$ cat src/rtl/laundry_req_scheduler.sv
// Round-robin scheduler for per-floor laundry pickup requests.
// Captures request edges as pending bits and hands one floor at a time to
// the laundry controller. It then waits for wash_done, or gives up after
// TIMEOUT_CYCLES, before issuing the next floor.
//
// state     | meaning
// ----------+-----------------------------------------------------------
// IDLE      | nothing in service; waiting for any pending bit
// ISSUE     | selected floor on send, start pulses for this one cycle
// WAIT_DONE | floor in service; waiting for wash_done or timeout
// GAP       | dead cycle with send=0000 before returning to IDLE
module laundry_req_scheduler #(
  parameter int unsigned TIMEOUT_CYCLES = 1000
) (
  input  logic       clk,
  input  logic       reset,
  input  logic [3:0] req_laundry,
  input  logic       wash_done,
  output logic       start,
  output logic [3:0] send,
  output logic [3:0] pending,
  output logic       busy,
  output logic       timeout_err,
  output logic [7:0] served_count
);

  typedef enum logic [1:0] {
    IDLE      = 2'd0,
    ISSUE     = 2'd1,
    WAIT_DONE = 2'd2,
    GAP       = 2'd3
  } state_t;

  // Last WAIT_DONE cycle index; the counter starts at 0 in the first WAIT_DONE cycle.
  localparam logic [15:0] TC_LAST = 16'(TIMEOUT_CYCLES - 1);

  state_t      state, next_state;
  logic [3:0]  req_prev;
  logic [3:0]  new_req;
  logic [3:0]  clr;
  logic [1:0]  last_served;
  logic [1:0]  sel_floor;
  logic [1:0]  cand;
  logic        sel_valid;
  logic        issue_go;
  logic        done_evt;
  logic [15:0] tmo_cnt;

  assign new_req = req_laundry & ~req_prev;
  assign busy    = (state != IDLE);
  assign clr     = (done_evt || timeout_err) ? send : 4'b0000;

  // Round-robin pick: the first pending floor after last_served, wrapping mod 4.
  always_comb begin
    sel_valid = 1'b0;
    sel_floor = last_served;
    cand      = last_served;
    for (int k = 1; k <= 4; k++) begin
      cand = last_served + 2'(k);
      if (!sel_valid && pending[cand]) begin
        sel_valid = 1'b1;
        sel_floor = cand;
      end
    end
  end

  // State register.
  always_ff @(posedge clk) begin
    if (reset) state <= IDLE;
    else       state <= next_state;
  end

  // Next-state and per-state strobes. A coincident wash_done beats the timeout.
  always_comb begin
    next_state  = state;
    start       = 1'b0;
    timeout_err = 1'b0;
    done_evt    = 1'b0;
    issue_go    = 1'b0;
    case (state)
      IDLE: begin
        if (sel_valid) begin
          issue_go   = 1'b1;
          next_state = ISSUE;
        end
      end
      ISSUE: begin
        start      = 1'b1;
        next_state = WAIT_DONE;
      end
      WAIT_DONE: begin
        if (wash_done) begin
          done_evt   = 1'b1;
          next_state = GAP;
        end else if (tmo_cnt == TC_LAST) begin
          timeout_err = 1'b1;
          next_state  = GAP;
        end
      end
      GAP:     next_state = IDLE;
      default: next_state = IDLE;
    endcase
  end

  // Request capture, in-service floor, round-robin pointer, timeout counter and service count.
  always_ff @(posedge clk) begin
    if (reset) begin
      req_prev     <= 4'b0000;
      pending      <= 4'b0000;
      send         <= 4'b0000;
      last_served  <= 2'd3;
      tmo_cnt      <= 16'd0;
      served_count <= 8'd0;
    end else begin
      req_prev <= req_laundry;
      // A fresh edge on the floor being cleared wins, so it is served again.
      pending  <= (pending & ~clr) | new_req;
      if (issue_go) begin
        send        <= 4'b0001 << sel_floor;
        last_served <= sel_floor;
      end else if (done_evt || timeout_err) begin
        send <= 4'b0000;
      end
      if (state == ISSUE)          tmo_cnt <= 16'd0;
      else if (state == WAIT_DONE) tmo_cnt <= tmo_cnt + 16'd1;
      if (done_evt) served_count <= served_count + 8'd1;
    end
  end

endmodule

$ cat config.mk
export PLATFORM = asap7
export DESIGN_NAME = laundry_req_scheduler
export DESIGN_NICKNAME = d
export VERILOG_FILES = /design/src/rtl/laundry_req_scheduler.sv
export SDC_FILE = /design/constraint.sdc
export NUM_CORES = 1
export LEC_CHECK = 0
export ABC_CLOCK_PERIOD_IN_PS = 590
export BUFFER_PORTS_ARGS = -buffer_cell BUFx2_ASAP7_75t_R
export CAP_MARGIN = 40
export CORE_UTILIZATION = 57
export CORNER = WC
export DETAILED_ROUTE_END_ITERATION = 8
export GPL_ROUTABILITY_DRIVEN = 1
export PLACE_DENSITY = 0.78
export SYNTH_ARGS = -nofsm -noshare
export SYNTH_HDL_FRONTEND = slang
export SYNTH_SLANG_ARGS = --single-unit
$ cat constraint.sdc
# times in ps, capacitances in fF
create_clock -name clk -period 590 [get_ports clk]
set_clock_uncertainty 15 [all_clocks]
set_input_delay 118 -clock clk [delete_from_list [all_inputs] [get_ports clk]]
set_output_delay 118 -clock clk [all_outputs]
set_load 1 [all_outputs]
==> impl_metrics.env, run 1 <==
export IMPL_run_status="finished, final reports clean"
export IMPL_fin_ws_ps=50.6
export IMPL_power_density_mw_per_mm2=5020
export IMPL_mappedNetlistNets=206
export IMPL_swShare_pct=30.2
export IMPL_hold_viol=0
export IMPL_ant_nets=0
export IMPL_synth_area_leaders="DFFHQNx1 44%, AND2x2 5.9%, AND3x1 5.3%"
export IMPL_synth_seq_cells=40
export IMPL_max_stage_delay_ps=113
export IMPL_cts_buffer_depth=2
export IMPL_num_vias=1725
export IMPL_worst_path_buf_inv=1
export IMPL_setup_viol_count_final=0
export IMPL_drt_iter0_markers=34
export IMPL_die_h_um=8.83
export IMPL_root_buffer="BUFx2"
export IMPL_grt_max_degree=22
export IMPL_cts_resized=0
export IMPL_start_util_pct=60.8
export IMPL_stdcell_area_um2=29.7
export IMPL_yosysUniqueCellTypes=28
export IMPL_n_antenna_cell=0
export IMPL_grt_setup_unrepaired="false"
export IMPL_timing_critical_path_max_delay_family="simple AND/OR/NAND/NOR gates"
export IMPL_layout_nets=227
export IMPL_dpl_hpwl_um=323
export IMPL_drive_gt1_share_pct=32.1
export IMPL_worstPathMaxFanout=7
export IMPL_path_cells="OR5x1 -> NOR2x1 -> AND4x1 -> BUFx2"
export IMPL_comb_power_share_pct=23.5
export IMPL_p_seq_share_pct=53.6
export IMPL_die_area_um2=77.9
export IMPL_drv_cap=0
export IMPL_cts_setup_buffers=0
export IMPL_drt_vias_per_instance=6.41
export IMPL_worst_ep_required_time_ps=457
export IMPL_area_growth_pct=11.7
export IMPL_power_switching_uw=45.0
export IMPL_grt_pass1_vias=1652
export IMPL_syn_inst=199
export IMPL_placed_area_um2=29.0
export IMPL_cts_tree="built"
export IMPL_peakVddDrop_uv=1310
export IMPL_synth_top_cell_by_area="DFFHQNx1"
export IMPL_worstSetupPathType="reg -> out"
export IMPL_slew_viol_final=0
export IMPL_cts_sinks=40
export IMPL_fin_crit_sh_pct=91.4
export IMPL_rows=24
export IMPL_core_um2=43.7
export IMPL_fin_crit_ps=539
export IMPL_cp_slowest_cell="DFFHQNx1"
export IMPL_grt_pass1_wl_um=688
export IMPL_max_freq_mhz=1850
export IMPL_grt_use_total_pct=6.90
export IMPL_start_kind="flop"
export IMPL_crit_path_end_kind="output pin"
export IMPL_first_pass_iters=3
export IMPL_fin_util_pct=67.9
export IMPL_drc=0
export IMPL_synth_top_area_share_pct=43.9
export IMPL_yosysSeqAreaShare_pct=43.9
export IMPL_port_buffers=25
export IMPL_dp_slack_ps=96.5
export IMPL_worstMarginPinSlew_ps=218
export IMPL_io_pins=26
export IMPL_clk_pin_slew_ps=59
export IMPL_slew_headroom_pct=31.8
export IMPL_cts_htree_levels=2
export IMPL_cts_made_buffers=5
export IMPL_wl_um=418
export IMPL_gr_total_overflow=0
export IMPL_hold_path_class="in -> reg"
export IMPL_wl_per_cell_um=1.55
export IMPL_place_congestion=0.517
export IMPL_synth_warnings=1
export IMPL_avgSynthCellArea_um2=0.134
export IMPL_intPower_uw=104
export IMPL_clk_latency_ps=80
export IMPL_clockPowerShare_pct=22.9
export IMPL_die_w_um=8.83
export IMPL_setup_tns_ps=0
export IMPL_mappedNetlistArea_um2=26.6
export IMPL_p_leak_nw=363
export IMPL_cts_hold_buf=0
export IMPL_crit_arrival_ps=406
[Yosys cell counts]
master	n
AND2x2	18
AND2x4	1
AND3x1	16
AND4x1	3
AND5x1	1
AO21x1	8
AO221x1	1
AO22x1	2
AO32x1	6
AOI211x1	1
AOI21x1	1
BUFx2	10
BUFx3	1
DFFHQNx1	40
INVx1	22
NAND2x1	12
NAND3x1	1
NOR2x1	9
OA21x2	1
OA31x2	1
OAI21x1	7
OAI22x1	1
OR2x2	6
OR3x1	7
OR4x1	6
OR5x1	6
XNOR2x2	3
XOR2x2	8
[power groups by stage]
stage               combinational [mW]  sequential [mW]  clock (mW)
finish                          0.0350           0.0799      0.0342
global route                    0.0368           0.0804      0.0362
CTS                             0.0351           0.0798      0.0345
detailed placement              0.0350           0.0827           0
global placement                0.0344           0.0824           0
floorplan                       0.0309           0.0797           0
[area by class of cell]
class	instances	area (µm²)
multi-input cells	126	13.1
flip-flops and latches	40	11.7
repair buffers	25	1.82
fillers	245	14.0
inverters	22	0.962
well taps	48	1.40
clock buffers	7	0.642
clock inverters	1	0.0729
[registers in the layout, summed over array words and instances (netlist names)]
name          flops
req_prev          4
send              4
served_count      8
last_served       2
state             2
tmo_cnt          16
pending           4
[logic make-up after synthesis]
kind of cell | Yosys count | share of synthesized area, %
AOI/OAI and AO/OA | 29 | 12.7
DFF | 40 | 43.9
and+or+nand+nor | 86 | 30.1
buffers and inverters | 33 | 6.69
xor gates and xnor gates | 11 | 6.64
[layer usage]
layer | routed length [µm] | share of wire, % | global-route usage, % | up-vias
M7 | 0 | 0 | 0 | -
M6 | 0 | 0 | 0 | 0
M5 | 17 | 4.1 | 2.90 | 0
M4 | 19 | 4.5 | 1.97 | 30
M3 | 226 | 54 | 15.0 | 68
M2 | 154 | 37 | 13.5 | 911
M1 | - | - | - | 716
[layout by cell type (no fill, tap or decap), drive strengths merged]
master / synthesis / final
AO21: 8 / 8
DFFHQN: 40 / 40
AND2: 19 / 19
AND4: 3 / 3
OA31: 1 / 1
OR5: 6 / 6
OA21: 1 / 1
OAI21: 7 / 7
BUF: 11 / 32
AO221: 1 / 1
AO32: 6 / 6
OAI22: 1 / 1
NOR2: 9 / 9
NAND2: 12 / 12
NAND3: 1 / 1
OR2: 6 / 6
INV: 22 / 23
XOR2: 8 / 8
AND5: 1 / 1
OR3: 7 / 7
XNOR2: 3 / 3
AO22: 2 / 2
AND3: 16 / 16
AOI211: 1 / 1
OR4: 6 / 6
AOI21: 1 / 1
[per-stage QoR]
step | power (mW) | hold slack, ps | instances
6_report | 0.149 | 44.7 | 269
5_1_grt | 0.153 | 38.2 | 269
4_1_cts | 0.149 | 44.2 | 269
3_5_place_dp | 0.118 | 67.8 | 261
3_3_place_gp | 0.117 | 67.0 | 261
2_1_floorplan | 0.111 | 80.2 | 199
[path summary, 6_finish.rpt]
check	slack, ps	to	startpoint	depth (start not counted)
max reg2reg	88	tmo_cnt[9]$_SDFFE_PP0P_	tmo_cnt[1]$_SDFFE_PP0P_	5
min	45	req_prev[3]$_SDFF_PP0_	req_laundry[3]	2
min reg2reg	67	pending[3]$_SDFF_PP0_	req_prev[3]$_SDFF_PP0_	1
max	51	timeout_err	tmo_cnt[5]$_SDFFE_PP0P_	4
[worst register-to-register path: cells and delay by family, from the launching register on]
family | cells | stage delay [ps]
and+or+nand+nor | 4 | 310
DFF | 1 | 104
xor gates and xnor gates | 1 | 55
Note: power is estimated with default switching activity, not from simulation.
==> run 2: changes to the inputs <==
--- a/config.mk
+++ b/config.mk
@@ -14,4 +14,5 @@
 export GPL_ROUTABILITY_DRIVEN = 1
 export PLACE_DENSITY = 0.78
+export SLEW_MARGIN = 30
 export SYNTH_ARGS = -nofsm -noshare
 export SYNTH_HDL_FRONTEND = slang
==> constraint.sdc (replaced) <==
# times in ps, capacitances in fF
create_clock -name clk -period 590 [get_ports clk]
set_clock_uncertainty 15 [all_clocks]
set_input_delay 59 -clock clk [delete_from_list [all_inputs] [get_ports clk]]
set_output_delay 59 -clock clk [all_outputs]
set_load 1 [all_outputs]
==> run 2 against run 1 <==
Compared with the run above: die area did not move; routed wire length rose by 0.72%; via count rose by 2.0%; first-iteration DRC count fell by 8.8%; non-clock buffer count rose by 6; total power rose by 0.35%; combinational power rose by 2%; largest cell class unchanged; largest power group unchanged.
==> impl_metrics.env, run 2 (same netlist as run 1, synthesis figures left out) <==
export IMPL_r2r_cells=5
export IMPL_cts_buffer_depth=2
export IMPL_gr_total_overflow=0
export IMPL_run_status="finished, final reports clean"
export IMPL_r2r_end="tmo_cnt[9]$_SDFFE_PP0P_"
export IMPL_layout_common_cells="40 x DFFHQNx1, 35 x BUFx2, 22 x INVx1"
export IMPL_setup_tns_ps=0
export IMPL_crit_path_end_kind="flop"
export IMPL_grt_setup_unrepaired="false"
export IMPL_dp_cells=261
export IMPL_port_buffers=25
export IMPL_start_util_pct=60.8
export IMPL_hold_path_class="in -> reg"
export IMPL_wl_um=421
export IMPL_fin_ws_ps=89.0
export IMPL_die_w_um=8.83
export IMPL_io_pins=26
export IMPL_max_freq_mhz=2000
export IMPL_final_cell_count_no_fill=275
export IMPL_drv_cap=0
export IMPL_place_congestion=0.517
export IMPL_dp_slack_ps=96.5
export IMPL_largest_reg_flops=16
export IMPL_min_path_cells=2
export IMPL_rows=24
export IMPL_fin_crit_sh_pct=84.9
export IMPL_dpl_hpwl_um=323
export IMPL_largestRegisters="tmo_cnt (16), served_count (8)"
export IMPL_clk_pin_slew_ps=58
export IMPL_p_leak_nw=370
export IMPL_rr_startpoint="tmo_cnt[1]$_SDFFE_PP0P_"
export IMPL_grt_pass1_wl_um=698
export IMPL_start_kind="flop"
export IMPL_clk_latency_ps=80
export IMPL_drt_vias_per_instance=6.40
export IMPL_root_buffer="BUFx2"
export IMPL_fin_crit_ps=501
export IMPL_min_to="last_served[1]$_SDFFE_PP1P_"
export IMPL_die_h_um=8.83
export IMPL_cts_htree_levels=2
export IMPL_regToRegSetupSlack_ps=89
export IMPL_wl_per_cell_um=1.53
export IMPL_hold_viol=0
export IMPL_worstPathMaxFanout=11
export IMPL_num_vias=1759
export IMPL_area_growth_pct=13.5
export IMPL_grt_max_degree=22
export IMPL_worstMarginPinSlew_ps=161
export IMPL_hold_start="reset"
export IMPL_grt_use_total_pct=6.99
export IMPL_power_density_mw_per_mm2=4960
export IMPL_cts_tree="built"
export IMPL_ant_nets=0
export IMPL_largest_register="tmo_cnt"
export IMPL_final_common_cell="DFFHQNx1"
export IMPL_worst_ep_required_time_ps=635
export IMPL_peakVddDrop_uv=1330
export IMPL_drt_iter0_markers=31
export IMPL_slew_viol_final=0
export IMPL_die_area_um2=77.9
export IMPL_grt_pass1_vias=1675
export IMPL_layout_nets=233
export IMPL_slew_headroom_pct=49.6
export IMPL_drc=0
export IMPL_setup_viol_count_final=0
export IMPL_drive_gt1_share_pct=33.9
export IMPL_cts_made_buffers=5
export IMPL_worstSetupPathType="reg -> reg"
export IMPL_first_pass_iters=2
export IMPL_n_antenna_cell=0
export IMPL_cts_sinks=40
export IMPL_crit_arrival_ps=546
export IMPL_core_um2=43.7
[run 2: changes by cell type in the layout (fill, tap and decap cells not counted), sizes merged]
cell / change
BUF: +6
[run 2: worst max-delay path by stage]
stage | cells past startpoint | start | endpoint
after global routing | 5 | tmo_cnt[1]$_SDFFE_PP0P_ | tmo_cnt[9]$_SDFFE_PP0P_
after floorplan | 6 | tmo_cnt[1]$_SDFFE_PP0P_ | tmo_cnt[14]$_SDFFE_PP0P_
final | 5 | tmo_cnt[1]$_SDFFE_PP0P_ | tmo_cnt[9]$_SDFFE_PP0P_
after detailed placement | 5 | tmo_cnt[1]$_SDFFE_PP0P_ | tmo_cnt[9]$_SDFFE_PP0P_
after global placement | 5 | tmo_cnt[1]$_SDFFE_PP0P_ | tmo_cnt[9]$_SDFFE_PP0P_
after CTS | 5 | tmo_cnt[1]$_SDFFE_PP0P_ | tmo_cnt[9]$_SDFFE_PP0P_
[run 2: what timing repair did]
action / CTS / global route
hold buffers: 4 / 0
endpoints found under the setup margin: 0 / 0
gates resized for setup: 0 / 0
setup buffers: 0 / 0
hold endpoints to repair: 4 / 0
[run 2: final cells by class]
class                   count  area (µm²)
fillers                   240        13.6
multi-input cells         126        13.1
flip-flops and latches     40        11.7
repair buffers             31        2.29
well taps                  48        1.40
inverters                  22       0.962
clock buffers               7       0.642
clock inverters             1      0.0729
[run 2: through the flow]
stage | hold WS [ps] | cell area [µm²] | total power, mW | util, %
finish | 8.59 | 30.2 | 0.150 | 69.0
global route | 2.82 | 30.2 | 0.154 | 69.0
CTS | 7.25 | 30.0 | 0.150 | 68.6
detailed placement | 67.8 | 29.0 | 0.118 | 66.3
global placement | 67.0 | 29.0 | 0.117 | 66.3
floorplan | 55.0 | 26.6 | 0.111 | -
[run 2: report_power, final]
group          switching (mW)  total, mW  internal, mW
clock                  0.0199     0.0341        0.0142
sequential            0.00735     0.0799        0.0725
combinational          0.0178     0.0356        0.0175
[run 2: worst max-delay path, cell delays in order (launching register included)]
cell and delay, ps:
DFFHQNx1 104, OR3x1 66, OR5x1 123, OR5x1 91, XOR2x2 55, AND2x2 27
[run 2: metal layers]
layer | global-route usage [%] | share of wire [%] | wire, µm | vias up
M1 | - | - | - | 728
M2 | 13.5 | 36 | 152 | 924
M3 | 15.3 | 54 | 228 | 79
M4 | 2.02 | 5.2 | 22 | 28
M5 | 2.90 | 4.0 | 17 | 0
M6 | 0 | 0 | 0 | 0
M7 | 0 | 0 | 0 | -
==> run 3: changes to the inputs <==
Settings changed: ABC_CLOCK_PERIOD_IN_PS 590 to 410, CORE_UTILIZATION 57 to 52, PLACE_DENSITY 0.78 to 0.75.
Clock period 590 ps to 410 ps, I/O delays scaled along.
==> run 3 against run 2 <==
Compared with the run above: the run now ends with negative setup slack unresolved; count of clock-buffer cells in the layout grew 1; die area grew 7.4%; non-clock buffer count grew 35; global-route usage shrank 0.35 points; combinational power grew 72%.
==> impl_metrics.env, run 3 (same netlist as run 1, synthesis figures left out) <==
export IMPL_largest_reg_flops=16
export IMPL_layout_common_cells="64 x BUFx2, 40 x DFFHQNx1, 21 x INVx1"
export IMPL_p_leak_nw=426
export IMPL_clockPowerShare_pct=20.7
export IMPL_largest_register="tmo_cnt"
export IMPL_drv_cap=0
export IMPL_port_buffers=25
export IMPL_io_pins=26
export IMPL_final_common_cell="BUFx2"
export IMPL_cts_buffer_depth=2
export IMPL_die_h_um=9.15
export IMPL_max_stage_delay_ps=97
export IMPL_drt_iter0_markers=23
export IMPL_gr_total_overflow=0
export IMPL_num_vias=1867
export IMPL_drc=0
export IMPL_final_cell_count_no_fill=314
export IMPL_r2r_end="tmo_cnt[11]$_SDFFE_PP0P_"
export IMPL_clk_pin_slew_ps=57
export IMPL_fin_crit_ps=444
export IMPL_grt_max_degree=17
export IMPL_drive_gt1_share_pct=43.5
export IMPL_first_pass_iters=2
export IMPL_grt_pass1_wl_um=739
export IMPL_crit_arrival_ps=491
export IMPL_largestRegisters="tmo_cnt (16), served_count (8)"
export IMPL_p_seq_share_pct=51.2
export IMPL_die_w_um=9.15
export IMPL_regToRegSetupSlack_ps=-34
export IMPL_failed_checks="negative setup slack"
export IMPL_placed_area_um2=31.0
export IMPL_start_util_pct=53.5
export IMPL_cts_tree="built"
export IMPL_power_switching_uw=65.4
export IMPL_comb_power_share_pct=28.1
export IMPL_fin_util_pct=66.4
export IMPL_fin_crit_sh_pct=108
export IMPL_n_antenna_cell=0
export IMPL_core_um2=49.7
export IMPL_power_total_uw=217
export IMPL_cts_htree_levels=2
export IMPL_swShare_pct=30.1
export IMPL_peakVddDrop_uv=1460
export IMPL_grt_use_total_pct=6.64
export IMPL_die_area_um2=83.7
export IMPL_endpoint="tmo_cnt[11]$_SDFFE_PP0P_"
export IMPL_wl_per_cell_um=1.39
export IMPL_hold_ws_ps=15.1
export IMPL_fin_ws_ps=-34.4
export IMPL_crit_path_frequent_cell="OR3x1"
export IMPL_intPower_uw=151
export IMPL_ant_nets=0
export IMPL_cp_slowest_cell="OR5x1"
export IMPL_max_freq_mhz=2250
export IMPL_dp_cells=290
export IMPL_r2r_cells=6
export IMPL_hold_path_class="in -> reg"
export IMPL_worstPathMaxFanout=6
export IMPL_run_status="finished with violations"
export IMPL_crit_path_end_kind="flop"
export IMPL_rr_startpoint="tmo_cnt[2]$_SDFFE_PP0P_"
export IMPL_place_congestion=0.543
export IMPL_worstSetupPathType="reg -> reg"
export IMPL_slew_viol_final=0
export IMPL_wl_um=437
export IMPL_cts_sinks=40
export IMPL_area_growth_pct=24.1
export IMPL_start_kind="flop"
export IMPL_dpl_hpwl_um=324
export IMPL_fillers=278
export IMPL_worst_ep_required_time_ps=457
export IMPL_path_cells="OR3x1 -> OR5x1 -> BUFx3 -> OR3x1 -> XOR2x2 -> AND2x2"
export IMPL_grt_pass1_vias=1781
export IMPL_slew_headroom_pct=61.6
export IMPL_worstSetupStartpoint="tmo_cnt[2]$_SDFFE_PP0P_"
export IMPL_drt_vias_per_instance=5.95
export IMPL_root_buffer="BUFx2"
export IMPL_rows=26
export IMPL_setup_viol_count_final=9
export IMPL_power_density_mw_per_mm2=6580
export IMPL_stdcell_area_um2=33.0
export IMPL_hold_viol=0
export IMPL_worstMarginPinSlew_ps=123
export IMPL_layout_nets=268
export IMPL_cts_made_buffers=5
export IMPL_grt_setup_unrepaired="true"
export IMPL_clk_latency_ps=80
## run 3: cell count changes in the layout (fill, tap and decap cells not counted), sizes merged
cell  previous run  this run
BUF             38        74
INV             23        22
## run 3: power by group through the flow
stage	Sequential (mW)	Combinational (mW)	Clock, mW
global route	0.112	0.0646	0.0477
global placement	0.115	0.0589	0
detailed placement	0.115	0.0589	0
finish	0.111	0.0611	0.0450
floorplan	0.115	0.0446	0
CTS	0.111	0.0613	0.0454
## run 3: critical path, delay by kind of cell, from the launching register on
| kind | cells | cell delay [ps] |
|---|---|---|
| AND/OR/NAND/NOR | 4 | 228 |
| buffers and inverters | 1 | 44 |
| XOR/XNOR | 1 | 51 |
| flip-flops | 1 | 89 |
## run 3: repair_timing
action                                 CTS  global route
pin swaps                               10             6
hold buffers                            10             0
setup endpoints to repair                9            11
setup buffers                            6             0
endpoints found under the hold margin    6             0
gates resized for setup                  9             0
## run 3: worst min path at each step
stage,startpoint,end,cells after the start
finish,reset,last_served[1]$_SDFFE_PP1P_,3
global route,reset,last_served[1]$_SDFFE_PP1P_,3
CTS,reset,last_served[1]$_SDFFE_PP1P_,3
detailed placement,req_laundry[0],req_prev[0]$_SDFF_PP0_,2
global placement,req_laundry[3],req_prev[3]$_SDFF_PP0_,2
floorplan,req_laundry[0],req_prev[0]$_SDFF_PP0_,1
## run 3: area by class of cell
| type | count | area, µm² | area share, % |
|---|---|---|---|
| clock buffer | 8 | 0.627 | 1.90 |
| inverter | 22 | 0.977 | 2.96 |
| multi-input combinational | 126 | 13.2 | 40.0 |
| sequential | 40 | 11.7 | 35.4 |
| tap | 52 | 1.52 | 4.60 |
| timing repair buffer | 66 | 5.00 | 15.2 |
## run 3: per-stage QoR
step / setup TNS, ps / setup WS (ps)
6_report: -228 / -34.4
5_1_grt: -362 / -49.4
4_1_cts: -233 / -35.7
3_5_place_dp: -131 / -32.8
3_3_place_gp: -106 / -27.9
2_1_floorplan: -235 / -54.0
## run 3: per-layer routing
metal	wire length, µm	track usage (%)
M7	0	0
M2	187	15.0
M4	20	1.92
M5	12	2.15
M3	216	13.1
M6	0	0
